--- config.mk ---
export PLATFORM = asap7
export DESIGN_NAME = pattern_pkt_gen
export DESIGN_NICKNAME = d
export VERILOG_FILES = /design/src/rtl/pattern_pkt_gen.sv
export SDC_FILE = /design/constraint.sdc
export NUM_CORES = 1
export LEC_CHECK = 0
export ABC_AREA = 0
export BUFFER_PORTS_ARGS = -buffer_cell BUFx4_ASAP7_75t_R
export CORE_ASPECT_RATIO = 1.2
export CORE_UTILIZATION = 55
export CORNER = TC
export DETAILED_ROUTE_END_ITERATION = 10
export PLACE_DENSITY_LB_ADDON = 0.15
export SLEW_MARGIN = 20
export SYNTH_ARGS = -nofsm -noshare
export SYNTH_HDL_FRONTEND = slang
export SYNTH_SLANG_ARGS = --single-unit
--- constraint.sdc ---
# times in ps, capacitances in fF
create_clock -name clk -period 2170 [get_ports clk]
set_clock_uncertainty 15 [all_clocks]
set_input_delay 542.5 -clock clk [delete_from_list [all_inputs] [get_ports clk]]
set_output_delay 542.5 -clock clk [all_outputs]
set_load 10 [all_outputs]
--- src/rtl/pattern_pkt_gen.sv ---
// Pattern packet generator: emits framed test packets with a marker pattern
// at a chosen payload position. It is configured and observed through a
// small register block on the register ring.
//
// state   | meaning
// --------+--------------------------------------------------------------
// IDLE    | waiting for a rising edge of run
// MOD_HDR | module header word (ctrl 0xFF, port and length fields)
// HDR     | three header words carrying seq and index 1..3
// PAYLOAD | N payload words; the pattern replaces word P; the last has ctrl 0x01
// GAP     | G idle cycles between packets

`ifndef UDP_REG_ADDR_WIDTH
`define UDP_REG_ADDR_WIDTH 23
`endif
`ifndef CPCI_NF2_DATA_WIDTH
`define CPCI_NF2_DATA_WIDTH 32
`endif
`ifndef PKT_GEN_REG_ADDR_WIDTH
`define PKT_GEN_REG_ADDR_WIDTH 4
`endif
`ifndef PKT_GEN_BLOCK_ADDR
`define PKT_GEN_BLOCK_ADDR 19'h00010
`endif

// Register-ring slave: counters first, then software regs, then hardware regs.
module generic_regs #(
  parameter int UDP_REG_SRC_WIDTH = 2,
  parameter int TAG               = 0,
  parameter int REG_ADDR_WIDTH    = 4,
  parameter int NUM_COUNTERS      = 0,
  parameter int NUM_SOFTWARE_REGS = 1,
  parameter int NUM_HARDWARE_REGS = 1
) (
  input  logic                                              reg_req_in,
  input  logic                                              reg_ack_in,
  input  logic                                              reg_rd_wr_L_in,
  input  logic [`UDP_REG_ADDR_WIDTH-1:0]                    reg_addr_in,
  input  logic [`CPCI_NF2_DATA_WIDTH-1:0]                   reg_data_in,
  input  logic [UDP_REG_SRC_WIDTH-1:0]                      reg_src_in,
  output logic                                              reg_req_out,
  output logic                                              reg_ack_out,
  output logic                                              reg_rd_wr_L_out,
  output logic [`UDP_REG_ADDR_WIDTH-1:0]                    reg_addr_out,
  output logic [`CPCI_NF2_DATA_WIDTH-1:0]                   reg_data_out,
  output logic [UDP_REG_SRC_WIDTH-1:0]                      reg_src_out,
  output logic [NUM_SOFTWARE_REGS*`CPCI_NF2_DATA_WIDTH-1:0] software_regs,
  input  logic [NUM_HARDWARE_REGS*`CPCI_NF2_DATA_WIDTH-1:0] hardware_regs,
  input  logic                                              clk,
  input  logic                                              reset
);
  localparam int DW      = `CPCI_NF2_DATA_WIDTH;
  localparam int TAG_W   = `UDP_REG_ADDR_WIDTH - REG_ADDR_WIDTH;
  localparam int SW_BASE = NUM_COUNTERS;
  localparam int HW_BASE = NUM_COUNTERS + NUM_SOFTWARE_REGS;

  logic [DW-1:0]             sw_q [NUM_SOFTWARE_REGS];
  logic [DW-1:0]             rd_val;
  logic [REG_ADDR_WIDTH-1:0] idx;
  logic                      hit;

  assign idx = reg_addr_in[REG_ADDR_WIDTH-1:0];
  assign hit = reg_req_in && !reg_ack_in &&
               (reg_addr_in[`UDP_REG_ADDR_WIDTH-1:REG_ADDR_WIDTH] == TAG_W'(TAG));

  // Flatten the software register array onto the output bus
  always_comb begin
    software_regs = '0;
    for (int i = 0; i < NUM_SOFTWARE_REGS; i++) software_regs[i*DW +: DW] = sw_q[i];
  end

  // Read mux; unmapped offsets inside the block read as a marker value
  always_comb begin
    rd_val = DW'(32'hDEAD_BEEF);
    for (int i = 0; i < NUM_SOFTWARE_REGS; i++)
      if (int'(idx) == SW_BASE + i) rd_val = sw_q[i];
    for (int i = 0; i < NUM_HARDWARE_REGS; i++)
      if (int'(idx) == HW_BASE + i) rd_val = hardware_regs[i*DW +: DW];
  end

  // Pass requests down the ring, claiming and serving those aimed at this block
  always_ff @(posedge clk or posedge reset) begin
    if (reset) begin
      reg_req_out     <= 1'b0;
      reg_ack_out     <= 1'b0;
      reg_rd_wr_L_out <= 1'b1;
      reg_addr_out    <= '0;
      reg_data_out    <= '0;
      reg_src_out     <= '0;
      for (int i = 0; i < NUM_SOFTWARE_REGS; i++) sw_q[i] <= '0;
    end else begin
      reg_req_out     <= reg_req_in;
      reg_ack_out     <= reg_ack_in | hit;
      reg_rd_wr_L_out <= reg_rd_wr_L_in;
      reg_addr_out    <= reg_addr_in;
      reg_src_out     <= reg_src_in;
      reg_data_out    <= (hit && reg_rd_wr_L_in) ? rd_val : reg_data_in;
      for (int i = 0; i < NUM_SOFTWARE_REGS; i++)
        if (hit && !reg_rd_wr_L_in && int'(idx) == SW_BASE + i) sw_q[i] <= reg_data_in;
    end
  end
endmodule

module pattern_pkt_gen #(
  parameter int DATA_WIDTH        = 64,
  parameter int CTRL_WIDTH        = DATA_WIDTH/8,
  parameter int UDP_REG_SRC_WIDTH = 2
) (
  output logic [DATA_WIDTH-1:0]            out_data,
  output logic [CTRL_WIDTH-1:0]            out_ctrl,
  output logic                             out_wr,
  input  logic                             out_rdy,
  input  logic                             reg_req_in,
  input  logic                             reg_ack_in,
  input  logic                             reg_rd_wr_L_in,
  input  logic [`UDP_REG_ADDR_WIDTH-1:0]   reg_addr_in,
  input  logic [`CPCI_NF2_DATA_WIDTH-1:0]  reg_data_in,
  input  logic [UDP_REG_SRC_WIDTH-1:0]     reg_src_in,
  output logic                             reg_req_out,
  output logic                             reg_ack_out,
  output logic                             reg_rd_wr_L_out,
  output logic [`UDP_REG_ADDR_WIDTH-1:0]   reg_addr_out,
  output logic [`CPCI_NF2_DATA_WIDTH-1:0]  reg_data_out,
  output logic [UDP_REG_SRC_WIDTH-1:0]     reg_src_out,
  input  logic                             clk,
  input  logic                             reset
);
  typedef enum logic [2:0] {IDLE, MOD_HDR, HDR, PAYLOAD, GAP} state_t;

  state_t       state, state_n;
  logic [127:0] software_regs;
  logic [31:0]  pattern_high, pattern_low, gen_cfg, gen_cmd, status, pkts_sent, seq;
  logic [15:0]  remaining, gap_cnt, g_lat, word_len;
  logic [7:0]   n_lat, p_lat, word_idx, ctrl8;
  logic [55:0]  pat_lat;
  logic [63:0]  word64;
  logic [1:0]   hdr_idx;
  logic         unlimited, run_d, run, run_rise, start_cmd, load_cfg, last_word;
  logic         unused_bits;

  assign pattern_high = software_regs[31:0];
  assign pattern_low  = software_regs[63:32];
  assign gen_cfg      = software_regs[95:64];
  assign gen_cmd      = software_regs[127:96];
  assign unused_bits  = ^{pattern_high[31:24], gen_cmd[15:2]};

  assign run       = gen_cmd[0];
  assign run_rise  = run & ~run_d;
  assign start_cmd = (state == IDLE) && run_rise;
  assign status    = {remaining, 15'h0, state != IDLE};
  assign out_wr    = ((state == MOD_HDR) || (state == HDR) || (state == PAYLOAD)) && out_rdy;
  assign last_word = (state == PAYLOAD) && (word_idx == n_lat - 8'd1);
  assign word_len  = 16'd3 + {8'h0, n_lat};

  generic_regs #(
    .UDP_REG_SRC_WIDTH (UDP_REG_SRC_WIDTH),
    .TAG               (`PKT_GEN_BLOCK_ADDR),
    .REG_ADDR_WIDTH    (`PKT_GEN_REG_ADDR_WIDTH),
    .NUM_COUNTERS      (0),
    .NUM_SOFTWARE_REGS (4),
    .NUM_HARDWARE_REGS (2)
  ) u_regs (
    .reg_req_in      (reg_req_in),
    .reg_ack_in      (reg_ack_in),
    .reg_rd_wr_L_in  (reg_rd_wr_L_in),
    .reg_addr_in     (reg_addr_in),
    .reg_data_in     (reg_data_in),
    .reg_src_in      (reg_src_in),
    .reg_req_out     (reg_req_out),
    .reg_ack_out     (reg_ack_out),
    .reg_rd_wr_L_out (reg_rd_wr_L_out),
    .reg_addr_out    (reg_addr_out),
    .reg_data_out    (reg_data_out),
    .reg_src_out     (reg_src_out),
    .software_regs   (software_regs),
    .hardware_regs   ({status, pkts_sent}),
    .clk             (clk),
    .reset           (reset)
  );

  // Next state; config is re-latched at every packet start, run is only
  // sampled at packet boundaries so a packet is never cut short
  always_comb begin
    state_n  = state;
    load_cfg = 1'b0;
    case (state)
      IDLE:    if (run_rise) begin state_n = MOD_HDR; load_cfg = 1'b1; end
      MOD_HDR: if (out_wr) state_n = HDR;
      HDR:     if (out_wr && hdr_idx == 2'd3) state_n = PAYLOAD;
      PAYLOAD: if (out_wr && last_word) begin
                 if (g_lat != 16'd0) state_n = GAP;
                 else if (run && (unlimited || remaining > 16'd1)) begin
                   state_n = MOD_HDR; load_cfg = 1'b1;
                 end else state_n = IDLE;
               end
      GAP:     if (gap_cnt == 16'd1) begin
                 if (run && (unlimited || remaining != 16'd0)) begin
                   state_n = MOD_HDR; load_cfg = 1'b1;
                 end else state_n = IDLE;
               end
      default: state_n = IDLE;
    endcase
  end

  // Word formatting; outputs depend only on state, so they hold during stalls
  always_comb begin
    word64 = '0;
    ctrl8  = 8'h00;
    case (state)
      MOD_HDR: begin
        ctrl8  = 8'hFF;
        word64 = {16'h0001, word_len, 16'h0000, word_len[12:0], 3'b000};
      end
      HDR:     word64 = {seq, 30'h0, hdr_idx};
      PAYLOAD: begin
        ctrl8  = last_word ? 8'h01 : 8'h00;
        word64 = (word_idx == p_lat) ? {pat_lat, 8'h00} : {seq, 24'h0, word_idx};
      end
      default: ;
    endcase
    out_data = DATA_WIDTH'(word64);
    out_ctrl = CTRL_WIDTH'(ctrl8);
  end

  // State, counters and latched packet configuration
  always_ff @(posedge clk or posedge reset) begin
    if (reset) begin
      state     <= IDLE;
      run_d     <= 1'b0;
      seq       <= '0;
      pkts_sent <= '0;
      remaining <= '0;
      unlimited <= 1'b0;
      gap_cnt   <= '0;
      hdr_idx   <= 2'd1;
      word_idx  <= '0;
      n_lat     <= 8'd1;
      p_lat     <= '0;
      g_lat     <= '0;
      pat_lat   <= '0;
    end else begin
      state <= state_n;
      run_d <= run;
      if (start_cmd) begin
        remaining <= gen_cmd[31:16];
        unlimited <= (gen_cmd[31:16] == 16'd0);
      end
      if (out_wr && state == HDR) hdr_idx <= hdr_idx + 2'd1;
      if (out_wr && state == PAYLOAD) word_idx <= word_idx + 8'd1;
      if (state == GAP) gap_cnt <= gap_cnt - 16'd1;
      if (out_wr && last_word) begin
        seq     <= seq + 32'd1;
        gap_cnt <= g_lat;
        if (!unlimited) remaining <= remaining - 16'd1;
      end
      if (gen_cmd[1]) pkts_sent <= '0;
      else if (out_wr && last_word) pkts_sent <= pkts_sent + 32'd1;
      if (load_cfg) begin
        n_lat    <= (gen_cfg[7:0] == 8'd0) ? 8'd1 : gen_cfg[7:0];
        p_lat    <= gen_cfg[15:8];
        g_lat    <= gen_cfg[31:16];
        pat_lat  <= {pattern_high[23:0], pattern_low};
        hdr_idx  <= 2'd1;
        word_idx <= '0;
      end
    end
  end
endmodule

## Word-level counts from Yosys, hierarchy flattened

Index checks and enable logic that the tools add are counted.

| word-level totals | value |
|---|---|
| flip-flop bits (word level) | 387 |
| bits of input ports | 63 |
| output and inout port bits | 133 |
| word-level logic and storage cells | 128 |

| cells by class | value |
|---|---|
| add/sub/neg operators | 8 |
| $lt $le $gt $ge | 1 |
| eq/ne operators | 19 |
| muxes and demuxes | 39 |
| bitwise gates (word level) | 3 |
| reduce and logical (&&, ||, !) cells | 35 |

Operator list:

| operator | count |
|---|---|
| $mux 32 | 9 |
| $pmux 64 s3 | 1 |
| $mux 16 | 5 |
| $add 32x1->32 const B | 2 |
| $mux 64 | 1 |
| $reduce_bool 16->1 | 2 |
| $sub 16x1->16 const B | 2 |
| $mux 8 | 3 |
| $eq 19x5->1 const B | 1 |
| $mux 3 | 6 |
| $logic_and 1x1->1 | 17 |
| $eq 16x1->1 const B | 1 |
| $eq 8x8->1 | 2 |
| $gt 16x1->1 const B | 1 |
| $logic_not 16->1 | 1 |
| $pmux 8 s2 | 1 |
| $pmux 3 s5 | 1 |
| $add 2x8->9 const A | 1 |
| $mux 1 | 9 |
| $add 8x1->8 const B | 1 |
| $eq 4x3->1 const B | 2 |
| $eq 4x4->1 const B | 2 |
| $logic_not 8->1 | 1 |
| $reduce_bool 2->1 | 4 |
| 20 further kinds | 29 |

## Longest topological paths before layout

Gate-level depths: netlist (run 1).

| depth | value |
|---|---|
| depth after elaboration | 8 |
| gate-level depth with buffers | 11 |

## Cells and area by module

Synthesis (run 1) repeated with hierarchy kept, for this count alone.

| unflattened totals | value |
|---|---|
| cells, all modules | 2,073 |
| area total of the unflattened synthesis | 300.640 um^2 |

By module, submodules not included:

| module | times used | cells each | area an instance (um^2) | seq. area each (um^2) |
|---|---|---|---|---|
| pattern_pkt_gen | 1 | 1,076 | 159.695 | 75.437 |
| generic_regs | 1 | 997 | 140.945 | 71.267 |

## Worst setup path after synthesis (run 1)

OpenSTA, ideal clock, no wires.

| path | value |
|---|---|
| kind | input -> output |
| start | in out_rdy |
| end | out out_wr |
| data arrival time | 609.5 ps |
| slack | 1,003.0 ps |
| stages on the path | 2 |
| buffers on the path | 0 |
| path through | NAND3x1 INVx1 |

| between the ends | value |
|---|---|
| word-level cells in the longest chain between the ends | 1 |

RTL lines:

| item | line | source |
|---|---|---|
| start, declared | 112 | `input logic out_rdy,` |
| $logic_and 1x1->1 | 151 | `assign out_wr = ((state == MOD_HDR) \|\| (state == HDR) \|\| (state == PAYLOAD)) && out_rdy;` |
| end, declared | 111 | `output logic out_wr,` |

Every way passes these cells.

## Worst setup path after layout (run 1)

Same ends and word-level chain as after synthesis.

==> flow_metrics.env, run 1 <==
export IMPL_synth_flop_cell="DFFASRHQNx1"
export IMPL_cts_buffers=22
export IMPL_antenna_cells=0
export IMPL_path_class="in -> out"
export IMPL_synth_area_top_cells="DFFASRHQNx1, OA21x2, NAND2x1"
export IMPL_power_density_nw_per_um2=1290
export IMPL_start_util_pct=55.7
export IMPL_clockBufferDepth=3
export IMPL_wire_per_inst_um=2.74
export IMPL_vias=20782
export IMPL_path_buf_inv=3
export IMPL_hp_class="reg -> reg"
export IMPL_port_buffers=195
export IMPL_fp_dieH_um=27.4
export IMPL_cts_setup_buffers=0
export IMPL_cap_violations=0
export IMPL_clkPwrFrac_pct=35.2
export IMPL_status="finished clean"
export IMPL_route_m3_wl_um=3660
export IMPL_max_slew_margin_rel_pct=18.7
export IMPL_maxSlewViolCount=0
export IMPL_clkSlewWorstSetupHoldPaths_ps=17
export IMPL_vias_per_cell=8.06
export IMPL_fin_tns_setup_ps=0
export IMPL_synth_cells=1885
export IMPL_yosysSeqAreaShare_pct=49.7
export IMPL_wl_um=7060
export IMPL_ys_ff_latch=387
export IMPL_irDropWorstVdd_uv=1100
export IMPL_die_area_um2=634
export IMPL_fin_ws_ps=968
export IMPL_synth_top_area_share_pct=49.7
export IMPL_seqCellArea_um2=147
export IMPL_fmax_mhz=832
export IMPL_cts_resized=0
export IMPL_layout_drive_gt1_share_pct=29.4
export IMPL_fin_nets=2440
export IMPL_crit_slowest_cell="BUFx4"
export IMPL_first_global_vias=18047
export IMPL_yosysMostFrequentCell="DFFASRHQNx1"
export IMPL_gr_total_overflow=0
export IMPL_worst_setup_path_start_kind="primary input"
export IMPL_cp_required_ps=1613
export IMPL_htreeDepth=1
export IMPL_p_leak_nw=283
export IMPL_grt_pass1_wl_um=10600
export IMPL_crit_family="buffers and inverters"
export IMPL_cpMostUsedCell="BUFx4"
export IMPL_dr_first_iter_drc_count=554
export IMPL_num_rows=93
export IMPL_postRouteAntennaNets=0
export IMPL_ys_types=41
export IMPL_coreArea_um2=530
export IMPL_fillCellCount=2686
export IMPL_fin_crit_ps=1202
export IMPL_cp_max_fo=4
export IMPL_crit_path_end_kind="output pin"
export IMPL_drc=0
export IMPL_cpPeakStageDelay_ps=37
export IMPL_ys_warn_count=1
export IMPL_async_flop_share_pct=100
export IMPL_crit_arrival_ps=645
export IMPL_clk_latency_ps=97
export IMPL_track_usage_pct=13.0
export IMPL_drt_m2_wl_um=2360
export IMPL_setup_viol=0
export IMPL_r2r_slack_ps=1451
export IMPL_switchingPower_mw=0.142
export IMPL_fp_dieW_um=23.2
export IMPL_pwr_share_seq_pct=42.6
export IMPL_post_place_ws_ps=969
export IMPL_hpwl_um=5040
export IMPL_synth_avg_cell_area_um2=0.157
export IMPL_ctsHoldBuffers=0
export IMPL_post_synth_top_area_cell="DFFASRHQNx1"
export IMPL_worstMarginPinSlew_ps=260
export IMPL_period_share_pct=55.4
export IMPL_stdcell_count=2577
export IMPL_firstDrtPassIters=6
export IMPL_io_pins=196
export IMPL_internal_power_mw=0.294
export IMPL_syn_to_final_growth_pct=15.1
export IMPL_rsz0062_at_grt="false"
export IMPL_place_inst=2532
export IMPL_synthTopCellsByCount="DFFASRHQNx1, OA21x2, NAND2x1"
export IMPL_grt_max_degree=145
export IMPL_syn_cell_area_um2=295
export IMPL_place_congestion=0.601
export IMPL_crit_chain="BUFx4 > NAND3x1 > INVx1 > BUFx4"
export IMPL_cts_root_buf="BUFx8"
export IMPL_m4WireLength_um=844
export IMPL_multi_input_area_um2=132
export IMPL_cts_tree="built"
export IMPL_final_hold_viol_count=0
export IMPL_swShare_pct=32.6
export IMPL_cts_sinks=387
export IMPL_pwr_share_comb_pct=22.2
## flip-flops by register name (all words and copies together), names as in the netlist
signal                  flops
g_lat                      16
gap_cnt                    16
hdr_idx                     2
n_lat                       8
p_lat                       8
pat_lat                    56
pkts_sent                  32
remaining                  16
run_d                       1
seq                        32
state                       3
u_regs.reg_ack_out          1
u_regs.reg_addr_out        23
u_regs.reg_data_out        32
u_regs.reg_rd_wr_L_out      1
u_regs.reg_req_out          1
u_regs.reg_src_out          2
u_regs.software_regs      128
unlimited                   1
word_idx                    8
## through the flow
stage	power, mW	util [%]	hold WS [ps]	cell area [um2]
detailed placement	0.287	62.0	43.4	329
floorplan	0.269	-	40.1	312
CTS	0.437	63.7	42.9	338
global route	0.447	64.1	44.4	340
global placement	0.286	62.0	42.6	329
finish	0.437	64.1	42.8	340
## final timing paths
check	startpoint	to	cells past startpoint
setup / recovery	out_rdy	out_wr	4
hold / removal	pat_lat[40]	pat_lat[40]	1
setup reg to reg	n_lat[0]	pat_lat[52]	9
hold reg to reg	pat_lat[40]	pat_lat[40]	1
max in group asynchronous	reset	pat_lat[19]	5
min in group asynchronous	reset	u_regs.reg_src_out[1]	2
## metal layers
metal	global-route usage (%)	part of all wire, %	vias up
M1	-	-	7153
M2	31.6	33	11957
M3	27.6	52	1534
M4	2.19	12	138
M5	2.50	2.6	0
M6	0	0	0
M7	0	0	-
## cell usage in the layout (no fill, tap or decap), types with 30 or more instances in the layout
cell type    instances
DFFASRHQNx1        387
TIEHIx1            387
OA21x2             243
BUFx4              195
NAND2x1            163
INVx1              137
AO21x1             106
AOI21x1             98
NOR2x1              71
AND2x2              60
OR3x1               58
OAI21x1             42
AO221x1             41
OAI22x1             41
AND3x1              40
XNOR2x2             38
XOR2x2              33
OA211x2             30
## power by group through the flow
| stage | Clock (mW) | Combinational, mW | Sequential (mW) |
|---|---|---|---|
| after floorplan | 0 | 0.0786 | 0.191 |
| after global placement | 0 | 0.0957 | 0.190 |
| after detailed placement | 0 | 0.0963 | 0.191 |
| after CTS | 0.154 | 0.0965 | 0.186 |
| after global routing | 0.160 | 0.100 | 0.187 |
| final | 0.154 | 0.0971 | 0.186 |
## kinds of logic after synthesis
| group | count (synthesis) | synth area share [%] |
|---|---|---|
| AO/OA/AOI/OAI | 654 | 25.3 |
| AND/OR/NAND/NOR | 495 | 15.5 |
| flip-flops | 387 | 49.7 |
| buffers and inverters | 276 | 5.65 |
| XOR/XNOR | 72 | 3.92 |
| other | 1 | 0.0148 |
## worst register-to-register path: stages (launching register included)
cell and delay, ps:
DFFASRHQNx1 105, XOR2x2 59, AOI211x1 26, OR4x1 51, NOR2x1 27, AND4x1 110
NOR2x2 106, BUFx6f 65, BUFx24 68, AOI21x1 60
## cell type report
type                            instances  area share (%)
Clock buffer                           33            2.44
Timing Repair Buffer                  220            7.06
Multi-Input combinational cell       1221            38.8
Tie cell                              387            4.98
Tap cell                              186            1.60
Inverter                              138            1.79
Sequential cell                       387            43.2
Clock inverter                          5           0.180
(Power assumes the default switching activity.)
==> inputs of run 2 (changes only) <==
- clock period: 2170 -> 1030 ps (I/O delays scaled with it)
==> flow_metrics.env, run 2 (synthesis gave the netlist of run 1 again) <==
export IMPL_m4WireLength_um=855
export IMPL_htreeDepth=1
export IMPL_cts_root_buf="BUFx8"
export IMPL_seqCellArea_um2=147
export IMPL_vias=20757
export IMPL_dr_first_iter_drc_count=597
export IMPL_die_area_um2=634
export IMPL_cp_max_fo=32
export IMPL_worstHoldPathCells=1
export IMPL_cpPeakStageDelay_ps=95
export IMPL_clkSlewWorstSetupHoldPaths_ps=19
export IMPL_multi_input_area_um2=132
export IMPL_cts_resized=0
export IMPL_max_slew_margin_rel_pct=21.5
export IMPL_gr_total_overflow=0
export IMPL_rsz0062_at_grt="false"
export IMPL_layout_drive_gt1_share_pct=29.4
export IMPL_hp_class="reg -> reg"
export IMPL_final_core_util_pct=64.1
export IMPL_hpwl_um=5030
export IMPL_track_usage_pct=13.1
export IMPL_cts_tree="built"
export IMPL_pwr_share_seq_pct=42.3
export IMPL_fp_dieW_um=23.2
export IMPL_clk_latency_ps=96
export IMPL_fmax_mhz=1250
export IMPL_cp_required_ps=758
export IMPL_cap_violations=0
export IMPL_num_rows=93
export IMPL_setup_viol=0
export IMPL_fin_tns_setup_ps=0
export IMPL_first_global_vias=18363
export IMPL_syn_to_final_growth_pct=15.0
export IMPL_largest_register_ffs=128
export IMPL_worst_setup_path_start_kind="flop"
export IMPL_io_pins=196
export IMPL_post_place_ws_ps=279
export IMPL_r2r_cells=8
export IMPL_grt_pass1_wl_um=10600
export IMPL_crit_slowest_cell="DFFASRHQNx1"
export IMPL_final_cell_mix="DFFASRHQNx1, TIEHIx1, OA21x2"
export IMPL_final_hold_viol_count=0
export IMPL_place_congestion=0.600
export IMPL_firstDrtPassIters=4
export IMPL_coreArea_um2=530
export IMPL_irDropWorstVdd_uv=2050
export IMPL_period_share_pct=77.5
export IMPL_placed_cell_area_um2=329
export IMPL_power_density_nw_per_um2=2730
export IMPL_clockBufferDepth=3
export IMPL_reg2reg_to="pat_lat[54]"
export IMPL_r2r_slack_ps=284
export IMPL_path_class="reg -> out"
export IMPL_hold_path_startpoint="pat_lat[29]"
export IMPL_crit_chain="XNOR2x2 > AND4x1 > AO21x1 > AND2x2 > OA21x2 > OAI21x1 > BUFx4"
export IMPL_worstMarginPinSlew_ps=251
export IMPL_wire_per_inst_um=2.73
export IMPL_reg2reg_from="n_lat[0]"
export IMPL_switchingPower_mw=0.311
export IMPL_antenna_cells=0
export IMPL_postRouteAntennaNets=0
export IMPL_maxSlewViolCount=0
export IMPL_vias_per_cell=8.05
export IMPL_crit_arrival_ps=526
export IMPL_fp_dieH_um=27.4
export IMPL_fillCellCount=2715
export IMPL_crit_path_end_kind="output pin"
export IMPL_clkPwrFrac_pct=35.7
export IMPL_port_buffers=195
export IMPL_wl_um=7050
export IMPL_grt_max_degree=154
export IMPL_status="finished clean"
export IMPL_final_area_um2=340
export IMPL_p_leak_nw=282
export IMPL_drc=0
export IMPL_pwr_share_comb_pct=22.0
export IMPL_ctsHoldBuffers=0
export IMPL_fin_ws_ps=232
export IMPL_hold_worst_slack_ps=43.1
export IMPL_hold_end="pat_lat[29]"
export IMPL_fin_crit_ps=798
export IMPL_drt_m2_wl_um=2400
export IMPL_cts_buffers=22
export IMPL_cts_sinks=387
export IMPL_swShare_pct=33.5
export IMPL_route_m3_wl_um=3600
export IMPL_start_util_pct=55.7
export IMPL_internal_power_mw=0.617
export IMPL_fin_nets=2438
export IMPL_cts_setup_buffers=0
## run 2: changes by cell type in the layout (fill, tap and decap cells not counted), sizes merged
| cell | delta |
|---|---|
| INV | +9 |
| BUF | -8 |
| CKINVDC | -1 |
## run 2: critical path, delay by kind of cell, from the launching register on
kind	cells	cell delay, ps
and+or+nand+nor	2	129
AOI/OAI and AO/OA	3	109
DFF	1	95
buffers and inverters	1	41
xor gates and xnor gates	1	40
## run 2: how the worst max path moves through the flow
stage	start	endpoint	slack, ps
CTS	word_idx[1]	out_data[38]	231
global placement	out_rdy	pat_lat[22]	282
finish	word_idx[1]	out_data[38]	232
global route	word_idx[1]	out_data[38]	219
detailed placement	out_rdy	pat_lat[21]	279
floorplan	reset	hdr_idx[0]	20
## run 2: power groups by stage
stage / clock (mW) / combinational [mW] / sequential (mW)
after floorplan: 0 / 0.166 / 0.396
after global placement: 0 / 0.201 / 0.401
after detailed placement: 0 / 0.203 / 0.401
after CTS: 0.332 / 0.203 / 0.392
after global routing: 0.344 / 0.211 / 0.392
final: 0.332 / 0.204 / 0.392
## run 2: area by class of cell
class | instances | share of cell area (%)
Sequential cell | 387 | 43.2
Clock buffer | 27 | 2.28
Clock inverter | 13 | 0.382
Tap cell | 186 | 1.60
Tie cell | 387 | 4.98
Multi-Input combinational cell | 1221 | 38.8
Inverter | 138 | 1.81
Timing Repair Buffer | 218 | 6.93
## run 2: through the flow
stage / std cells / power, mW
5_1_grt: 2577 / 0.948
6_report: 2577 / 0.928
4_1_cts: 2571 / 0.928
3_5_place_dp: 2531 / 0.604
2_1_floorplan: 2271 / 0.561
3_3_place_gp: 2531 / 0.603
## run 2: routing by layer
layer	global-route usage (%)	up-vias
M1	-	7151
M2	31.6	11899
M3	27.1	1568
M4	2.81	135
M5	2.55	2
M6	0	2
M7	0	-
==> inputs of run 3 (changes only) <==
- clock period: 1030 -> 780 ps (I/O delays scaled with it)
==> flow_metrics.env, run 3 (synthesis gave the netlist of run 1 again) <==
export IMPL_start_util_pct=55.7
export IMPL_place_congestion=0.589
export IMPL_largest_register_ffs=128
export IMPL_reg2reg_to="gap_cnt[2]"
export IMPL_r2r_slack_ps=214
export IMPL_first_global_vias=18231
export IMPL_clockBufferDepth=3
export IMPL_setup_viol=0
export IMPL_switchingPower_mw=0.393
export IMPL_cts_setup_buffers=0
export IMPL_fmax_mhz=1360
export IMPL_route_m3_wl_um=3600
export IMPL_rsz0062_at_grt="false"
export IMPL_antenna_cells=0
export IMPL_final_cell_mix="DFFASRHQNx1, TIEHIx1, OA21x2"
export IMPL_clkSlewWorstSetupHoldPaths_ps=17
export IMPL_syn_to_final_growth_pct=15.1
export IMPL_postRouteAntennaNets=0
export IMPL_crit_arrival_ps=528
export IMPL_fin_tns_setup_ps=0
export IMPL_coreArea_um2=530
export IMPL_hpwl_um=5060
export IMPL_final_hold_viol_count=0
export IMPL_wire_per_inst_um=2.74
export IMPL_port_buffers=195
export IMPL_hold_path_startpoint="pat_lat[32]"
export IMPL_track_usage_pct=13.0
export IMPL_swShare_pct=32.3
export IMPL_gr_total_overflow=0
export IMPL_crit_path_end_kind="output pin"
export IMPL_fin_nets=2443
export IMPL_fin_crit_ps=737
export IMPL_pwr_share_comb_pct=22.3
export IMPL_htreeDepth=1
export IMPL_num_rows=93
export IMPL_io_pins=196
export IMPL_pwr_share_seq_pct=42.5
export IMPL_seqCellArea_um2=147
export IMPL_drt_m2_wl_um=2380
export IMPL_fillCellCount=2657
export IMPL_firstDrtPassIters=4
export IMPL_fp_dieH_um=27.4
export IMPL_maxSlewViolCount=0
export IMPL_ctsHoldBuffers=0
export IMPL_path_class="reg -> out"
export IMPL_power_density_nw_per_um2=3570
export IMPL_fp_dieW_um=23.2
export IMPL_clk_latency_ps=94
export IMPL_clkPwrFrac_pct=35.2
export IMPL_wl_um=7070
export IMPL_cp_required_ps=570
export IMPL_hp_class="reg -> reg"
export IMPL_drc=0
export IMPL_multi_input_area_um2=132
export IMPL_cts_root_buf="BUFx8"
export IMPL_worstHoldPathCells=1
export IMPL_worstMarginPinSlew_ps=246
export IMPL_cap_violations=0
export IMPL_max_slew_margin_rel_pct=23.2
export IMPL_worst_setup_path_start_kind="flop"
export IMPL_grt_max_degree=135
export IMPL_vias_per_cell=8.02
export IMPL_period_share_pct=94.6
export IMPL_irDropWorstVdd_uv=2420
export IMPL_m4WireLength_um=867
export IMPL_finalPower_mw=1.21
export IMPL_hold_end="pat_lat[32]"
export IMPL_cts_sinks=387
export IMPL_grt_pass1_wl_um=10600
export IMPL_die_area_um2=634
export IMPL_cts_tree="built"
export IMPL_cp_max_fo=27
export IMPL_cts_buffers=21
export IMPL_layout_drive_gt1_share_pct=29.5
export IMPL_internal_power_mw=0.822
export IMPL_reg2reg_from="n_lat[0]"
export IMPL_vias=20702
export IMPL_status="finished clean"
export IMPL_cts_resized=0
export IMPL_p_leak_nw=283
export IMPL_dr_first_iter_drc_count=674
export IMPL_r2r_cells=8
==> run 3: worst max path at each step <==
stage | depth (start not counted) | startpoint | endpoint
global route | 7 | state[2] | out_data[51]
CTS | 7 | word_idx[1] | out_data[51]
detailed placement | 7 | word_idx[1] | out_data[51]
finish | 7 | word_idx[1] | out_data[57]
floorplan | 1 | reset | hdr_idx[0]
global placement | 7 | word_idx[1] | out_data[52]
==> run 3: critical path, cell delays in order (launching register included) <==
cell,delay (ps)
DFFASRHQNx1,93
XNOR2x2,40
AND4x1,37
AO21x1,51
AND2x2,84
BUFx3,51
OAI22x1,14
BUFx4,43
==> run 3: layout make-up <==
class,instances,share of cell area [%]
Tap cell,186,1.60
Sequential cell,387,43.2
Inverter,138,1.82
Clock inverter,4,0.0944
Multi-Input combinational cell,1221,38.8
Timing Repair Buffer,224,7.10
Tie cell,387,4.98
Clock buffer,33,2.47
==> run 3: power groups by stage <==
| stage | clock network, mW | registers, mW | logic, mW |
|---|---|---|---|
| 5_1_grt | 0.444 | 0.517 | 0.280 |
| 3_5_place_dp | 0 | 0.529 | 0.268 |
| 3_3_place_gp | 0 | 0.528 | 0.267 |
| 6_report | 0.427 | 0.516 | 0.271 |
| 4_1_cts | 0.428 | 0.517 | 0.269 |
| 2_1_floorplan | 0 | 0.520 | 0.219 |
==> run 3: layer usage <==
layer / track usage [%] / share of wire (%)
M2: 31.1 / 34
M3: 27.3 / 51
M4: 2.86 / 12
M7: 0 / 0
M6: 0 / 0
M5: 2.60 / 3.0
==> run 3: stage by stage <==
step           area (um2)  hold WS [ps]  cells  utilization (%)  setup slack, ps
2_1_floorplan         312          40.1   2271                -             75.7
3_3_place_gp          330          42.9   2539             62.2              157
3_5_place_dp          330          44.1   2539             62.2              148
4_1_cts               338          43.6   2576             63.8             49.1
5_1_grt               340          46.0   2580             64.1             29.6
6_report              340          43.8   2580             64.1             42.5
